Note: the PDK is modified. The flow below ran on IHP SG13G2 with a modified .lib file, in which the cells' delays, pin capacitances and power were randomly rescaled. The results are therefore not those of the original IHP SG13G2. The other PDK files (.lef, .gds, wire RC) are unchanged.

===== src/rtl/dp_dtm_dm.sv =====
// dp_dtm_dm: RISC-V JTAG DTM (TAP, IR, IDCODE/DTMCS/DMI/BYPASS) with a minimal DM register stub.
module dp_dtm_dm #(
  parameter logic [31:0] IDCODE_VALUE   = 32'h1000_0001,
  parameter int          ABITS          = 7,
  parameter logic [31:0] DMSTATUS_VALUE = 32'h0000_0082
) (
  input  logic             tck,
  input  logic             trst,
  input  logic             tms,
  input  logic             tdi,
  output logic             tdo,
  output logic [ABITS-1:0] dmi_address,
  output logic [31:0]      dmi_wdata,
  output logic [31:0]      dmi_rdata,
  output logic [1:0]       dmi_op
);
  localparam int DW = ABITS + 34;
  localparam logic [3:0] TLR = 4'd0,  RTI = 4'd1,  SDR = 4'd2,  CDR = 4'd3,
                         SHD = 4'd4,  E1D = 4'd5,  PDR = 4'd6,  E2D = 4'd7,
                         UDR = 4'd8,  SIR = 4'd9,  CIR = 4'd10, SHI = 4'd11,
                         E1I = 4'd12, PIR = 4'd13, E2I = 4'd14, UIR = 4'd15;
  localparam logic [4:0] IR_IDCODE = 5'h01, IR_DTMCS = 5'h10, IR_DMI = 5'h11;
  localparam logic [ABITS-1:0] A_DATA0 = ABITS'(4), A_DATA1 = ABITS'(5),
                               A_DMCTL = ABITS'(16), A_DMSTAT = ABITS'(17);
  logic [3:0]       r_state, w_next;
  logic [4:0]       r_ir, r_ir_sh;
  logic [DW-1:0]    r_dr, w_cap, w_shift;
  logic             r_tdo;
  logic [ABITS-1:0] r_addr, r_last_addr;
  logic [31:0]      r_wdata, r_result, r_data0, r_data1, r_dmctl, w_rdata;
  logic [1:0]       r_op;
  logic             w_idc, w_dtmcs, w_dmi, w_bypass, w_issue;
  always_comb begin
    w_next = TLR;
    case (r_state)
      TLR: w_next = tms ? TLR : RTI;
      RTI: w_next = tms ? SDR : RTI;
      SDR: w_next = tms ? SIR : CDR;
      CDR: w_next = tms ? E1D : SHD;
      SHD: w_next = tms ? E1D : SHD;
      E1D: w_next = tms ? UDR : PDR;
      PDR: w_next = tms ? E2D : PDR;
      E2D: w_next = tms ? UDR : SHD;
      UDR: w_next = tms ? SDR : RTI;
      SIR: w_next = tms ? TLR : CIR;
      CIR: w_next = tms ? E1I : SHI;
      SHI: w_next = tms ? E1I : SHI;
      E1I: w_next = tms ? UIR : PIR;
      PIR: w_next = tms ? E2I : PIR;
      E2I: w_next = tms ? UIR : SHI;
      UIR: w_next = tms ? SDR : RTI;
      default: w_next = TLR;
    endcase
  end
  assign w_idc    = r_ir == IR_IDCODE;
  assign w_dtmcs  = r_ir == IR_DTMCS;
  assign w_dmi    = r_ir == IR_DMI;
  assign w_bypass = !(w_idc || w_dtmcs || w_dmi);
  assign w_cap = w_dmi   ? {r_last_addr, r_result, 2'b00} :
                 w_dtmcs ? {{(DW-32){1'b0}}, 22'b0, 6'(ABITS), 4'h1} :
                 w_idc   ? {{(DW-32){1'b0}}, IDCODE_VALUE} : '0;
  // tdi enters at the MSB of whichever register is selected
  assign w_shift = w_dmi    ? {tdi, r_dr[DW-1:1]} :
                   w_bypass ? {{(DW-1){1'b0}}, tdi} :
                              {{(DW-32){1'b0}}, tdi, r_dr[31:1]};
  assign w_issue = r_state == UDR && w_dmi && (r_dr[1:0] == 2'd1 || r_dr[1:0] == 2'd2);
  assign w_rdata = r_addr == A_DATA0  ? r_data0 :
                   r_addr == A_DATA1  ? r_data1 :
                   r_addr == A_DMCTL  ? r_dmctl :
                   r_addr == A_DMSTAT ? DMSTATUS_VALUE : 32'h0;
  always_ff @(posedge tck or negedge trst) begin
    if (!trst) begin
      r_state     <= TLR;
      r_ir        <= IR_IDCODE;
      r_ir_sh     <= '0;
      r_dr        <= '0;
      r_op        <= '0;
      r_addr      <= '0;
      r_wdata     <= '0;
      r_last_addr <= '0;
      r_result    <= '0;
      r_data0     <= '0;
      r_data1     <= '0;
      r_dmctl     <= '0;
    end else begin
      r_state <= w_next;
      r_ir    <= w_next == TLR ? IR_IDCODE : r_state == UIR ? r_ir_sh : r_ir;
      r_ir_sh <= r_state == CIR ? 5'b00001 : r_state == SHI ? {tdi, r_ir_sh[4:1]} : r_ir_sh;
      r_dr    <= r_state == CDR ? w_cap : r_state == SHD ? w_shift : r_dr;
      r_op    <= w_issue ? r_dr[1:0] : 2'b00;
      if (w_issue) begin
        r_addr  <= r_dr[DW-1:34];
        r_wdata <= r_dr[33:2];
      end
      if (r_state == UDR && w_dmi) r_last_addr <= r_dr[DW-1:34];
      // completion: capture pre-write value while the DM commits the write
      if (r_op != 2'b00) r_result <= w_rdata;
      if (r_op == 2'd2 && r_addr == A_DATA0) r_data0 <= r_wdata;
      if (r_op == 2'd2 && r_addr == A_DATA1) r_data1 <= r_wdata;
      if (r_op == 2'd2 && r_addr == A_DMCTL) r_dmctl <= r_wdata;
    end
  end
  always_ff @(negedge tck or negedge trst) begin
    if (!trst) r_tdo <= 1'b0;
    else r_tdo <= r_state == SHI ? r_ir_sh[0] : r_state == SHD ? r_dr[0] : 1'b0;
  end
  assign tdo         = r_tdo;
  assign dmi_address = r_addr;
  assign dmi_wdata   = r_wdata;
  assign dmi_rdata   = w_rdata;
  assign dmi_op      = r_op;
endmodule


===== config.mk =====
export PLATFORM = ihp-sg13g2
export DESIGN_NAME = dp_dtm_dm
export DESIGN_NICKNAME = d
export VERILOG_FILES = /design/src/rtl/dp_dtm_dm.sv
export SDC_FILE = /design/constraint.sdc
export NUM_CORES = 1
export LEC_CHECK = 0
export BUFFER_PORTS_ARGS = -buffer_cell sg13g2_buf_2
export CORE_MARGIN = 20
export CORE_UTILIZATION = 45
export DETAILED_ROUTE_END_ITERATION = 10
export GPL_TIMING_DRIVEN = 0
export LIB_FILES = /design/modified/sg13g2_stdcell_typ_1p20V_25C.lib
export PLACE_DENSITY = 0.67
export SLEW_MARGIN = 20
export SYNTH_ARGS = -nofsm -noshare
export SYNTH_HDL_FRONTEND = slang
export SYNTH_SLANG_ARGS = --single-unit

===== constraint.sdc =====
create_clock -name tck -period 1.5 [get_ports tck]
set_clock_uncertainty 0.2 [all_clocks]
set_input_delay 0.15 -clock tck [delete_from_list [all_inputs] [get_ports tck]]
set_output_delay 0.15 -clock tck [all_outputs]
set_load 0.02 [all_outputs]

===== ihp-sg13g2_excerpts/config.mk =====
# Some lines of ihp-sg13g2/config.mk
# The design's config.mk overrides what is set with ?=.
export DONT_USE_CELLS += \
sg13g2_lgcp_1 \
sg13g2_sighold \
sg13g2_slgcp_1 \
sg13g2_dfrbp_2
export MIN_ROUTING_LAYER    ?= Metal2
export MAX_ROUTING_LAYER    ?= Metal5

===== ihp-sg13g2_excerpts/tech.lef =====
# Some lines of ihp-sg13g2/lef/sg13g2_tech.lef
LAYER Metal2
  TYPE ROUTING ;
  DIRECTION VERTICAL ;
  PITCH 0.48 ;
  WIDTH 0.20 ;
END Metal2
LAYER Metal3
  TYPE ROUTING ;
  DIRECTION HORIZONTAL ;
  PITCH 0.42 ;
  WIDTH 0.20 ;
END Metal3
LAYER Metal4
  TYPE ROUTING ;
  DIRECTION VERTICAL ;
  PITCH 0.48 ;
  WIDTH 0.20 ;
END Metal4
LAYER Metal5
  TYPE ROUTING ;
  DIRECTION HORIZONTAL ;
  PITCH 0.42 ;
  WIDTH 0.20 ;
END Metal5
# Some lines of ihp-sg13g2/lef/sg13g2_stdcell.lef
SITE CoreSite
  CLASS CORE ;
  SIZE 0.48 BY 3.78 ;
END CoreSite

===== ihp-sg13g2_excerpts/setRC.tcl =====
# Some lines of ihp-sg13g2/setRC.tcl
# Resistance in kohm and capacitance in pF, per um of wire. Final timing uses extracted values instead.
set_layer_rc -layer Metal2 -resistance 2.53519E-03 -capacitance 1.69121E-04
set_layer_rc -layer Metal3 -resistance 1.54329E-03 -capacitance 1.82832E-04
set_layer_rc -layer Metal4 -resistance 6.31424E-04 -capacitance 1.66454E-04
set_layer_rc -layer Metal5 -resistance 6.84051E-04 -capacitance 8.57431E-05
set_wire_rc -signal -resistance 2.07259E-03 -capacitance 1.73072E-04
set_wire_rc -clock -resistance 2.48603E-03 -capacitance 1.44812E-04

===== ihp-sg13g2_excerpts/modified/cells.lib =====
/* modified .lib: these are not the original PDK's values */
/* An excerpt, not the whole library; the values are the modified ones that the flow read. It holds,
   for a selection of cell families, the type with the most total area after synthesis of run 1. The
   tables are samples, cut to their first index points. Other cells, attributes and tables are
   omitted. */
/* /design/modified/sg13g2_stdcell_typ_1p20V_25C.lib (modified) */
library (sg13g2_stdcell_typ_1p20V_25C) {
  delay_model : table_lookup;
  capacitive_load_unit (1,pf);
  leakage_power_unit : "1pW";
  time_unit : "1ns";
  voltage_unit : "1V";
  nom_voltage : 1.2;
  power_lut_template (POWER_7x7ds1) {
    variable_1 : input_transition_time;
    variable_2 : total_output_net_capacitance;
  }
  lu_table_template (TIMING_DELAY_7x7ds1) {
    variable_1 : input_net_transition;
    variable_2 : total_output_net_capacitance;
  }
  power_lut_template (passive_POWER_7x1ds1) {
    variable_1 : input_transition_time;
  }
  cell (sg13g2_a22oi_1) {
    area : 10.8486;
    cell_leakage_power : 170.804;
    pin (Y) {
      direction : "output";
      function : "!((A1*A2)+(B1*B2))";
      max_capacitance : 0.3;
      timing () {
        related_pin : "A1";
        timing_sense : negative_unate;
        timing_type : combinational;
        cell_rise (TIMING_DELAY_7x7ds1) {
          index_1 ("0.0186, 0.0966, 0.174");
          index_2 ("0.001, 0.0234, 0.039");
          values ( \
            "0.0562383, 0.192972, 0.286771", \
            "0.0853091, 0.22761, 0.321797", \
            "0.102597, 0.256442, 0.351471" \
          );
        }
      }
    }
    pin (A1) {
      direction : "input";
      capacitance : 0.00418987;
    }
    pin (A2) {
      direction : "input";
      capacitance : 0.00417918;
    }
    pin (B1) {
      direction : "input";
      capacitance : 0.00410112;
    }
    pin (B2) {
      direction : "input";
      capacitance : 0.00407078;
    }
  }
  cell (sg13g2_and3_2) {
    area : 12.7008;
    cell_leakage_power : 206.287;
    pin (X) {
      direction : "output";
      function : "(A*B*C)";
      max_capacitance : 0.6;
      timing () {
        related_pin : "A";
        timing_sense : positive_unate;
        timing_type : combinational;
        cell_rise (TIMING_DELAY_7x7ds1) {
          index_1 ("0.0186, 0.0966");
          index_2 ("0.001, 0.0468");
          values ( \
            "0.137833, 0.246786", \
            "0.180424, 0.290198" \
          );
        }
      }
    }
    pin (A) {
      direction : "input";
      capacitance : 0.00250337;
    }
    pin (B) {
      direction : "input";
      capacitance : 0.00247348;
    }
    pin (C) {
      direction : "input";
      capacitance : 0.00247728;
    }
  }
  cell (sg13g2_buf_1) {
    area : 7.2576;
    cell_leakage_power : 196.364;
    pin (X) {
      direction : "output";
      function : "A";
      max_capacitance : 0.3;
      timing () {
        related_pin : "A";
        timing_sense : positive_unate;
        timing_type : combinational;
        cell_rise (TIMING_DELAY_7x7ds1) {
          index_1 ("0.0186, 0.0966");
          index_2 ("0.001, 0.0234, 0.039");
          values ( \
            "0.0442338, 0.10263, 0.141413", \
            "0.0738471, 0.132813, 0.171659" \
          );
        }
      }
    }
    pin (A) {
      direction : "input";
      capacitance : 0.00251236;
    }
  }
  cell (sg13g2_dfrbpq_1) {
    area : 48.9888;
    cell_leakage_power : 536.042;
    pin (Q) {
      direction : "output";
      function : "IQ";
      max_capacitance : 0.3;
      timing () {
        related_pin : "CLK";
        timing_sense : non_unate;
        timing_type : rising_edge;
        cell_rise (TIMING_DELAY_7x7ds1) {
          index_1 ("0.0186, 0.0966, 0.174");
          index_2 ("0.001, 0.0234");
          values ( \
            "0.200079, 0.283592", \
            "0.24817, 0.332419", \
            "0.281027, 0.36512" \
          );
        }
      }
    }
    pin (CLK) {
      direction : "input";
      capacitance : 0.00365598;
      internal_power () {
        rise_power (passive_POWER_7x1ds1) {
          index_1 ("0.0186, 0.0966");
          values ( \
            "0.0171225, 0.0165238" \
          );
        }
      }
    }
    pin (D) {
      direction : "input";
      capacitance : 0.0018739;
    }
    pin (RESET_B) {
      direction : "input";
      capacitance : 0.00671439;
    }
    ff (IQ,IQN) {
      clear : "RESET_B'";
      clocked_on : "CLK";
      next_state : "D";
    }
  }
  cell (sg13g2_inv_1) {
    area : 5.4432;
    cell_leakage_power : 125.376;
    pin (Y) {
      direction : "output";
      function : "!(A)";
      max_capacitance : 0.3;
      timing () {
        related_pin : "A";
        timing_sense : negative_unate;
        timing_type : combinational;
        cell_rise (TIMING_DELAY_7x7ds1) {
          index_1 ("0.0186, 0.0966, 0.174");
          index_2 ("0.001, 0.0234, 0.039");
          values ( \
            "0.0195365, 0.0806521, 0.12173", \
            "0.0378417, 0.12101, 0.163725", \
            "0.0469863, 0.152978, 0.200675" \
          );
        }
      }
    }
    pin (A) {
      direction : "input";
      capacitance : 0.00384238;
    }
  }
  cell (sg13g2_mux2_1) {
    area : 18.144;
    cell_leakage_power : 243.876;
    pin (X) {
      direction : "output";
      function : "(!S*A0)+(S*A1)";
      max_capacitance : 0.3;
      timing () {
        related_pin : "A0";
        timing_sense : positive_unate;
        timing_type : combinational;
        cell_rise (TIMING_DELAY_7x7ds1) {
          index_1 ("0.0186, 0.0966");
          index_2 ("0.001, 0.0234, 0.039");
          values ( \
            "0.0567666, 0.107509, 0.139404", \
            "0.0822841, 0.133266, 0.16523" \
          );
        }
      }
      internal_power () {
        related_pin : "S";
        rise_power (POWER_7x7ds1) {
          index_1 ("0.0186, 0.0966");
          index_2 ("0.001, 0.0234, 0.039");
          values ( \
            "0.0121629, 0.0126729, 0.0127097", \
            "0.0120405, 0.0125246, 0.0126029" \
          );
        }
      }
    }
    pin (A0) {
      direction : "input";
      capacitance : 0.00286397;
    }
    pin (A1) {
      direction : "input";
      capacitance : 0.00297115;
    }
    pin (S) {
      direction : "input";
      capacitance : 0.00520182;
    }
  }
  cell (sg13g2_nand2_1) {
    area : 7.2576;
    cell_leakage_power : 119.431;
    pin (Y) {
      direction : "output";
      function : "!(A*B)";
      max_capacitance : 0.3;
      timing () {
        related_pin : "A";
        timing_sense : negative_unate;
        timing_type : combinational;
        cell_rise (TIMING_DELAY_7x7ds1) {
          index_1 ("0.0186, 0.0966, 0.174");
          index_2 ("0.001, 0.0234, 0.039");
          values ( \
            "0.0302149, 0.115524, 0.173028", \
            "0.0581284, 0.172252, 0.231807", \
            "0.0720585, 0.2172, 0.283867" \
          );
        }
      }
      internal_power () {
        related_pin : "B";
        rise_power (POWER_7x7ds1) {
          index_1 ("0.0186, 0.0966");
          index_2 ("0.001, 0.0234, 0.039");
          values ( \
            "0.00210997, 0.00226955, 0.00224286", \
            "0.00194495, 0.00212231, 0.00212793" \
          );
        }
      }
    }
    pin (A) {
      direction : "input";
      capacitance : 0.00369399;
    }
    pin (B) {
      direction : "input";
      capacitance : 0.00381199;
    }
  }
  cell (sg13g2_nor2_1) {
    area : 7.2576;
    cell_leakage_power : 76.2896;
    pin (Y) {
      direction : "output";
      function : "!(A+B)";
      max_capacitance : 0.3;
      timing () {
        related_pin : "A";
        timing_sense : negative_unate;
        timing_type : combinational;
        cell_rise (TIMING_DELAY_7x7ds1) {
          index_1 ("0.0186, 0.0966");
          index_2 ("0.001, 0.0234, 0.039");
          values ( \
            "0.0364947, 0.150438, 0.228546", \
            "0.0570812, 0.177515, 0.255885" \
          );
        }
      }
    }
    pin (A) {
      direction : "input";
      capacitance : 0.00319271;
    }
    pin (B) {
      direction : "input";
      capacitance : 0.00306501;
    }
  }
  cell (sg13g2_o21ai_1) {
    area : 9.072;
    cell_leakage_power : 244.415;
    pin (Y) {
      direction : "output";
      function : "!((A1+A2)*B1)";
      max_capacitance : 0.3;
      timing () {
        related_pin : "A1";
        timing_sense : negative_unate;
        timing_type : combinational;
        cell_rise (TIMING_DELAY_7x7ds1) {
          index_1 ("0.0186, 0.0966, 0.174");
          index_2 ("0.001, 0.0234, 0.039");
          values ( \
            "0.0614942, 0.205737, 0.304505", \
            "0.0877204, 0.235549, 0.334578", \
            "0.104773, 0.261064, 0.360455" \
          );
        }
      }
    }
    pin (A1) {
      direction : "input";
      capacitance : 0.00485503;
    }
    pin (A2) {
      direction : "input";
      capacitance : 0.00481046;
    }
    pin (B1) {
      direction : "input";
      capacitance : 0.00462187;
    }
  }
  cell (sg13g2_or2_1) {
    area : 9.072;
    cell_leakage_power : 110.299;
    pin (X) {
      direction : "output";
      function : "(A+B)";
      max_capacitance : 0.3;
      timing () {
        related_pin : "A";
        timing_sense : positive_unate;
        timing_type : combinational;
        cell_rise (TIMING_DELAY_7x7ds1) {
          index_1 ("0.0186, 0.0966");
          index_2 ("0.001, 0.0234, 0.039");
          values ( \
            "0.076095, 0.16516, 0.223795", \
            "0.126266, 0.216038, 0.274744" \
          );
        }
      }
    }
    pin (A) {
      direction : "input";
      capacitance : 0.00350563;
    }
    pin (B) {
      direction : "input";
      capacitance : 0.00326191;
    }
  }
  cell (sg13g2_xnor2_1) {
    area : 14.5152;
    cell_leakage_power : 338.895;
    pin (Y) {
      direction : "output";
      function : "!(A^B)";
      max_capacitance : 0.3;
      timing () {
        related_pin : "A";
        timing_sense : non_unate;
        timing_type : combinational;
        cell_rise (TIMING_DELAY_7x7ds1) {
          index_1 ("0.0186, 0.0966");
          index_2 ("0.001, 0.0234, 0.039");
          values ( \
            "0.0407971, 0.139811, 0.20726", \
            "0.0614534, 0.163937, 0.231659" \
          );
        }
      }
    }
    pin (A) {
      direction : "input";
      capacitance : 0.00601532;
    }
    pin (B) {
      direction : "input";
      capacitance : 0.00544449;
    }
  }
}

# results with the modified .lib
After elaboration in Yosys (flattened, before gate mapping)
Cells that the tools add are included.
Word-level totals
  logic and storage cells: 86
  bits of input ports: 4
  output and inout bits: 74
  flip-flop bits (word level): 232
Operators by class
  reduce and logical (&&, ||, !) cells: 17
  mux-type cells: 31
  equal/unequal tests: 25
Operators by type and width (number)
  41-bit 2-to-1 mux: 4
  32-bit 2-to-1 mux: 4
  29-bit 2-to-1 mux: 2
  4-bit case mux with 12 select lines: 1
  4-bit == test, second input constant: 8
  5-bit 2-to-1 mux: 4
  4-bit by 3-bit == test with 1-bit output, second input constant: 4
  4-bit 2-to-1 mux: 4
  7-bit by 3-bit == test with 1-bit output, second input constant: 2
  7-bit by 5-bit == test with 1-bit output, second input constant: 2
  5-bit == test, second input constant: 2
  4-bit by 2-bit == test with 1-bit output, second input constant: 2
  4-bit logical NOT: 2
  2-bit 2-to-1 mux: 4
  8-bit 2-to-1 mux: 1
  2-bit nonzero test: 4
  3-bit 2-to-1 mux: 2
  5-bit by 1-bit == test with 1-bit output, second input constant: 1
  1-bit logical AND: 5
  1-bit 2-to-1 mux: 5
  2-bit == test, second input constant: 2
  4-bit by 1-bit == test with 1-bit output, second input constant: 1
  2-bit OR reduction: 2
  1-bit logical OR: 3
  2 further kinds: 2

Logic depth before layout (Yosys ltp)
Gate-level depths: netlist of run 1.
  depth in word-level cells: 7
  mapped depth: 9
  mapped depth without buffers: 5

The excerpt's cells in the synthesized netlist of run 1
Instances and area
  dfrbpq_1: number 232, area of all instances 11365.4 um2
  mux2_1: number 187, area of all instances 3392.9 um2
  nand2_1: number 104, area of all instances 754.8 um2
  a22oi_1: number 55, area of all instances 596.7 um2
  o21ai_1: number 63, area of all instances 571.5 um2
  buf_1: number 35, area of all instances 254.0 um2
  nor2_1: number 10, area of all instances 72.6 um2
  inv_1: number 10, area of all instances 54.4 um2
  or2_1: number 5, area of all instances 45.4 um2
  and3_2: number 3, area of all instances 38.1 um2
  xnor2_1: number 1, area of all instances 14.5 um2
  types not in the excerpt (22): number 136, area of all instances 1406.2 um2
  all cells: number 841, area of all instances 18566.5 um2

# results with the modified .lib
==> results of run 1 <==
==> critical path: cells and delay by family (launching register included) <==
family | cells | cell delay (ns)
AOI/OAI and AO/OA | 1 | 0.07
buffers and inverters | 1 | 0.09
DFF | 1 | 0.21
and+or+nand+nor | 3 | 0.42
==> through the flow <==
step,instances,utilization,worst slack [ns],area (sq um),power [mW]
6_report,1213,0.665,-0.387,27000,26.4
4_1_cts,1167,0.620,-0.357,25200,24.7
5_1_grt,1213,0.665,-0.462,27000,26.9
3_5_place_dp,1010,0.502,-0.856,20400,16.3
3_3_place_gp,918,0.486,-3.00,19700,16.2
2_1_floorplan,841,-,-0.303,19000,15.5
==> flip-flops by register name, summed over array words and instances, names as in the netlist <==
register,flops
dmi_address,7
dmi_op,2
dmi_wdata,32
r_data0,32
r_data1,32
r_dmctl,32
r_dr,41
r_ir,5
r_ir_sh,5
r_last_addr,7
r_result,32
r_state,4
tdo,1
==> metal layers <==
metal / GRT usage / routed length (microns) / vias up / part of all wire
Metal5: 0 / 117 / - / 0.0024
Metal4: 0.00385 / 2600 / 10 / 0.053
Metal3: 0.157 / 20100 / 327 / 0.41
Metal2: 0.246 / 26000 / 4174 / 0.53
Metal1: - / - / 3928 / -
==> power groups by stage <==
stage          Clock [mW]  Combinational [mW]  Sequential, mW
2_1_floorplan     0.00634                1.48            14.1
4_1_cts              7.37                3.32            14.0
6_report             7.42                4.97            14.1
3_3_place_gp      0.00634                1.97            14.2
3_5_place_dp      0.00634                2.21            14.1
5_1_grt              7.63                5.15            14.1
==> final cells by class <==
cell class / count / area (sq um) / area share
buffer: 55 / 1480 / 0.0549
sequential: 232 / 11400 / 0.422
timing repair buffer: 342 / 5450 / 0.202
clock inverter: 1 / 5.44 / 0.000202
clock buffer: 41 / 1660 / 0.0616
multi-input combinational: 533 / 6950 / 0.258
inverter: 9 / 50.8 / 0.00188
==> repair_timing <==
item                                   4_1_cts  5_1_grt
setup buffers                              128      127
setup endpoints to repair                  254      253
pin swaps                                   51       63
endpoints found under the hold margin        1        0
gates resized for setup                    294      170
hold buffers                                 1        0
==> cell usage in the layout, fill, tap and decap left out, types with 4 or more instances in the layout <==
cell type  netlist  final
nor2b_2          0      5
buf_1           35    135
dfrbpq_2         0     13
a22oi_1         55     55
or2_1            5      5
buf_2           24    111
nor3_1           7      4
nand2_2          0     54
a21o_1           4      4
dfrbpq_1       232    219
buf_16           0    102
nand2b_1        20     18
nor3_2           1      4
a21oi_2          1     23
buf_8            3     74
nand2_1        104     50
o21ai_1         63     63
buf_4            4     15
nor2_1          10      7
mux2_1         187    187
a21oi_1         35     13
inv_1           10      9
nand3_1          9      9
==> cells by family after synthesis <==
group	share of synthesized area
flops	0.612
simple gates	0.0832
buf+inv	0.0353
xor+xnor	0.000782
compound gates	0.0859
mux	0.183
==> worst min path at each step <==
stage,end
after floorplan,dmi_address[1]$_DFFE_PN0P_
after global placement,r_last_addr[1]$_DFFE_PN0P_
after detailed placement,r_last_addr[0]$_DFFE_PN0P_
after CTS,r_state[3]$_DFF_PN0_
after global routing,r_state[3]$_DFF_PN0_
final,r_state[3]$_DFF_PN0_
==> flow_summary.json, run 1 <==
{
  "status": "complete, but fails checks",
  "violations": "setup timing",
  "core_sq_mm": 0.0406,
  "max_cap_viol_count": 0,
  "tritoncts": "done",
  "layout_setup_ws_ns": -0.387,
  "die_h_microns": 243,
  "gp_congestion": 0.479,
  "path_class": "reg -> reg",
  "r2r-start": "r_state[3]$_DFF_PN0_",
  "slowest_stage": "dfrbpq_1",
  "yosys-top-cells-area": "dfrbpq_1 61%, mux2_1 18%, nand2_1 4.1%",
  "ys_seq_area_frac": 0.612,
  "worstPathMaxFanout": 4,
  "p_sw_mw": 4.39,
  "clockRootBuffer": "buf_8",
  "viasPerCell": 6.96,
  "cts_sinks": 232,
  "ir_drop_v": 0.0163,
  "die_w_microns": 243,
  "tightest_slew_ns": 0.297,
  "power.density_mw_per_mm2": 980,
  "ant_nets": 0,
  "fillers": 1636,
  "synth_most_common_cell": "dfrbpq_1",
  "syn_to_final_growth_pct": 45.4,
  "core.rowCount": 53,
  "ys_warn_count": 1,
  "initialDrtViolationCount": 642,
  "cp.required_ns": 0.67,
  "routedWlPerCell_microns": 40.3,
  "grt_start_max_net_pins": 9,
  "grt_pass1_wl_microns": 66100,
  "grt-ovfl-total": 0,
  "cts_made_buffers": 38,
  "endpoint_kind": "register",
  "grt_setup_unrepaired": "true",
  "crit_path_start": "r_state[3]$_DFF_PN0_",
  "synth_fp_nets": 845,
  "synth_top_area_frac": 0.612,
  "clock_path_buffers": 3,
  "synth.distinct_cells": 33,
  "hold_path_class": "in -> async",
  "tap_cells": 0,
  "clkPwrFrac": 0.281,
  "antenna_found_initial": 0,
  "start_util": 0.458,
  "vias": 8439,
  "cpPeakStageDelay_ns": 0.21,
  "leakage_nw": 2070,
  "ff2ff_path_depth": 5,
  "synth_area_sq_mm": 0.0186,
  "dp_hpwl_microns": 29700,
  "syn_area_per_cell_sq_um": 22.1,
  "seqPwrFrac": 0.532,
  "die-area_sq_mm": 0.0591,
  "setup_viol": 242,
  "antenna_cells": 0,
  "synth_top_area_cell": "dfrbpq_1",
  "arrival_ns": 1.06,
  "hold_viol": 0,
  "num_io_pins": 78,
  "synth_flop_cell": "dfrbpq_1",
  "routed_wl_microns": 48900,
  "finalMaxSlewViolations": 0,
  "first_global_vias": 8315,
  "cp-start-kind": "register",
  "switching_share": 0.166,
  "path_cells": "buf_2, or2_1, nor3_2, nand2_2, o21ai_1",
  "h-tree-depth": 3,
  "drive_gt1_frac": 0.344,
  "netlist_instances": 841,
  "numPortBuffers": 77,
  "setup_tns_ns": -38.92,
  "ys_top_cells_by_count": "232 x dfrbpq_1, 187 x mux2_1, 104 x nand2_1, 63 x o21ai_1, 55 x a22oi_1",
  "pwr-share-comb": 0.188,
  "drc": 0,
  "worstSkewPairLatency_ns": 0.27,
  "slew_headroom": 0.881,
  "track_usage": 0.0993,
  "worst_hold_slack_ns": 0.00122,
  "synth-seq-cells": 232,
  "reg2reg_slack_ns": -0.39,
  "dr.pass1.iters": 4,
  "p_int_mw": 22.1,
  "r2r-end": "tdo$_DFF_NN0_",
  "drv_fanout": 0,
  "critPathCapture": "tdo$_DFF_NN0_",
  "fin_nets": 1216,
  "clk_pin_slew_ns": 0.03
}
(Power assumes the default switching activity.)
==> run 2, diff against run 1 <==
--- a/config.mk
+++ b/config.mk
@@ -5,13 +5,14 @@
 export SDC_FILE = /design/constraint.sdc
 export NUM_CORES = 1
 export LEC_CHECK = 0
+export ABC_AREA = 1
 export BUFFER_PORTS_ARGS = -buffer_cell sg13g2_buf_2
 export CORE_MARGIN = 20
 export CORE_UTILIZATION = 45
 export DETAILED_ROUTE_END_ITERATION = 10
 export GPL_TIMING_DRIVEN = 0
 export LIB_FILES = /design/modified/sg13g2_stdcell_typ_1p20V_25C.lib
-export PLACE_DENSITY = 0.67
+export PLACE_DENSITY = 0.68
 export SLEW_MARGIN = 20
 export SYNTH_ARGS = -nofsm -noshare
 export SYNTH_HDL_FRONTEND = slang
# results with the modified .lib
==> run 2 against run 1 <==
Effect of this change: the flow still finishes with violations (setup timing); critical path depth grew 6; first-iteration DRC count grew 29%; register-to-register slack gained 0.11 ns; die area grew 2.5%; total power grew 14%; combinational power grew 40%; critical path type is now reg -> out; highest routed layer unchanged.
==> flow_summary.json, run 2 <==
{
  "clock_path_buffers": 3,
  "slew_headroom": 0.869,
  "top_register": "r_dr",
  "ys_seq_area_frac": 0.594,
  "synth-seq-cells": 232,
  "fmax_mhz": 543,
  "ir_drop_v": 0.0165,
  "syn_area_per_cell_sq_um": 16.5,
  "fin_nets": 1580,
  "die-area_sq_mm": 0.0606,
  "netlist_instances": 1162,
  "die_w_microns": 246,
  "clk_pin_slew_ns": 0.02,
  "cp-start-kind": "register",
  "cts_made_buffers": 38,
  "drv_fanout": 0,
  "synth_top_area_frac": 0.594,
  "synth_top_area_cell": "dfrbpq_1",
  "placed_cells": 1343,
  "cp.required_ns": 1.15,
  "endpoint_kind": "output port",
  "worstSkewPairLatency_ns": 0.27,
  "grt-ovfl-total": 0,
  "finalMaxSlewViolations": 0,
  "r2r-start": "r_ir[1]$_DFFE_PN0P_",
  "synth.distinct_cells": 27,
  "violations": "setup timing",
  "core_sq_mm": 0.0413,
  "h-tree-depth": 3,
  "synth_flop_cell": "dfrbpq_1",
  "numPortBuffers": 77,
  "min_from": "tms",
  "ys_warn_count": 1,
  "mostFrequentLayoutCell": "dfrbpq_1",
  "routedWlPerCell_microns": 36.2,
  "grt_pass1_wl_microns": 76000,
  "pre_cts_slack_ns": -0.798,
  "tap_cells": 0,
  "dr.pass1.iters": 5,
  "largest_reg_flops": 41,
  "layout_common_cells": "220 x dfrbpq_1, 159 x nor2_1, 159 x buf_1",
  "path_class": "reg -> out",
  "max_cap_viol_count": 0,
  "die_h_microns": 246,
  "grt_setup_unrepaired": "true",
  "ys_top_cells_by_count": "253 x nor2_1, 232 x dfrbpq_1, 181 x a21oi_1, 178 x inv_1, 79 x nor2b_1",
  "power_mw": 30.3,
  "cts_sinks": 232,
  "drive_gt1_frac": 0.401,
  "ff2ff_path_depth": 13,
  "hold_path_class": "in -> reg",
  "reg2reg_slack_ns": -0.28,
  "yosys-top-cells-area": "dfrbpq_1 59%, nor2_1 9.6%, a21oi_1 8.6%",
  "status": "complete, but fails checks",
  "power.density_mw_per_mm2": 1050,
  "timing.final.crit_share": 1.23,
  "hold_depth": 6,
  "first_global_vias": 10000,
  "num_io_pins": 78,
  "fin_crit_ns": 1.84,
  "place_area_sq_mm": 0.0206,
  "min_to": "r_state[2]$_DFF_PN0_",
  "clockRootBuffer": "buf_8",
  "core.rowCount": 53,
  "gp_congestion": 0.476,
  "grt_start_max_net_pins": 9,
  "viasPerCell": 6.71,
  "dp_hpwl_microns": 32300,
  "layout_setup_ws_ns": -0.343,
  "arrival_ns": 1.49,
  "start_util": 0.464,
  "syn_to_final_growth_pct": 50.7,
  "antenna_found_initial": 0,
  "synth_area_sq_mm": 0.0191,
  "design_area_sq_mm": 0.0288,
  "antenna_cells": 0,
  "routed_wl_microns": 57100,
  "tritoncts": "done",
  "hold_viol": 0,
  "synth_fp_nets": 1166,
  "final_cells": 1577,
  "track_usage": 0.108,
  "r2r-end": "dmi_wdata[12]$_DFFE_PN0P_",
  "tightest_slew_ns": 0.328,
  "synth_most_common_cell": "nor2_1",
  "setup_viol": 248,
  "worstPathMaxFanout": 8,
  "vias": 10600,
  "leakage_nw": 1950,
  "ant_nets": 0,
  "initialDrtViolationCount": 831,
  "drc": 0
}
[run 2: cell count changes after synthesis, sizes merged, moves of 23 or more]
cell / previous run / this run
a21oi: 36 / 201
a221oi: 3 / 30
a22oi: 55 / 32
inv: 10 / 180
mux2: 187 / 0
nand2: 104 / 16
nor2: 10 / 256
nor2b: 6 / 80
nor3: 8 / 36
o21ai: 63 / 15
[run 2: through the flow]
stage,hold slack (ns),TNS (ns),util
5_1_grt,0.0479,-57.16,0.699
2_1_floorplan,0.0742,-0.211,-
6_report,0.0351,-39.08,0.699
3_5_place_dp,0.152,-120.27,0.499
4_1_cts,0.0272,-20.30,0.647
3_3_place_gp,0.149,-607.30,0.481
[run 2: where the power goes]
group,total (mW),switching [mW],internal (mW)
logic,6.95,3.25,3.70
clock network,7.44,2.19,5.25
registers,15.9,0.549,15.3
total,30.3,5.99,24.3
[run 2: final cells by class]
| cell class | instances | area (sq um) |
|---|---|---|
| buffer | 59 | 1510 |
| multi-input combinational | 685 | 7190 |
| clock inverter | 1 | 5.44 |
| inverter | 179 | 1070 |
| sequential | 232 | 11400 |
| clock buffer | 41 | 1660 |
| fill | 1604 | 12400 |
| timing repair buffer | 380 | 6010 |
[run 2: worst max path at each step]
stage,startpoint,endpoint,slack (ns),cells past startpoint
finish,dmi_address[2]$_DFFE_PN0P_,dmi_rdata[2],-0.34,11
global route,dmi_address[2]$_DFFE_PN0P_,dmi_rdata[2],-0.43,11
CTS,dmi_address[6]$_DFFE_PN0P_,dmi_rdata[9],-0.27,10
detailed placement,r_ir[2]$_DFFE_PN0P_,dmi_wdata[25]$_DFFE_PN0P_,-0.80,12
global placement,trst,tdo$_DFF_NN0_,-3.16,1
floorplan,r_state[0]$_DFF_PN0_,tdo$_DFF_NN0_,-0.21,5
[run 2: repair_timing]
item                                    CTS  global route
hold endpoints to repair                  2             0
pin swaps                                56            66
gates resized for setup                 465           263
endpoints found under the setup margin  255           255
hold buffers                              1             0
setup buffers                           180            87
[run 2: cell families (layout without fill, tap and decap cells)]
| kind of cell | Yosys count | after routing | share of synthesized area |
|---|---|---|---|
| simple gates | 403 | 403 | 0.168 |
| buf+inv | 245 | 660 | 0.0863 |
| flops | 232 | 232 | 0.594 |
| compound gates | 282 | 282 | 0.152 |
[run 2: layer usage]
| layer | vias to the layer above | global-route usage | routed length, microns |
|---|---|---|---|
| Metal2 | 5053 | 0.279 | 29400 |
| Metal3 | 726 | 0.158 | 21800 |
| Metal1 | 4794 | - | - |
| Metal4 | 10 | 0.0106 | 5890 |
| Metal5 | - | 0 | 34 |
[run 2: critical path: stages (launching register included)]
cell and delay (ns):
dfrbpq_1 0.24, inv_1 0.07, nor2_1 0.05, nand2_2 0.08
nor2_2 0.06, buf_8 0.08, buf_8 0.08, buf_16 0.07
a221oi_1 0.25, buf_2 0.15, inv_2 0.04, buf_8 0.07
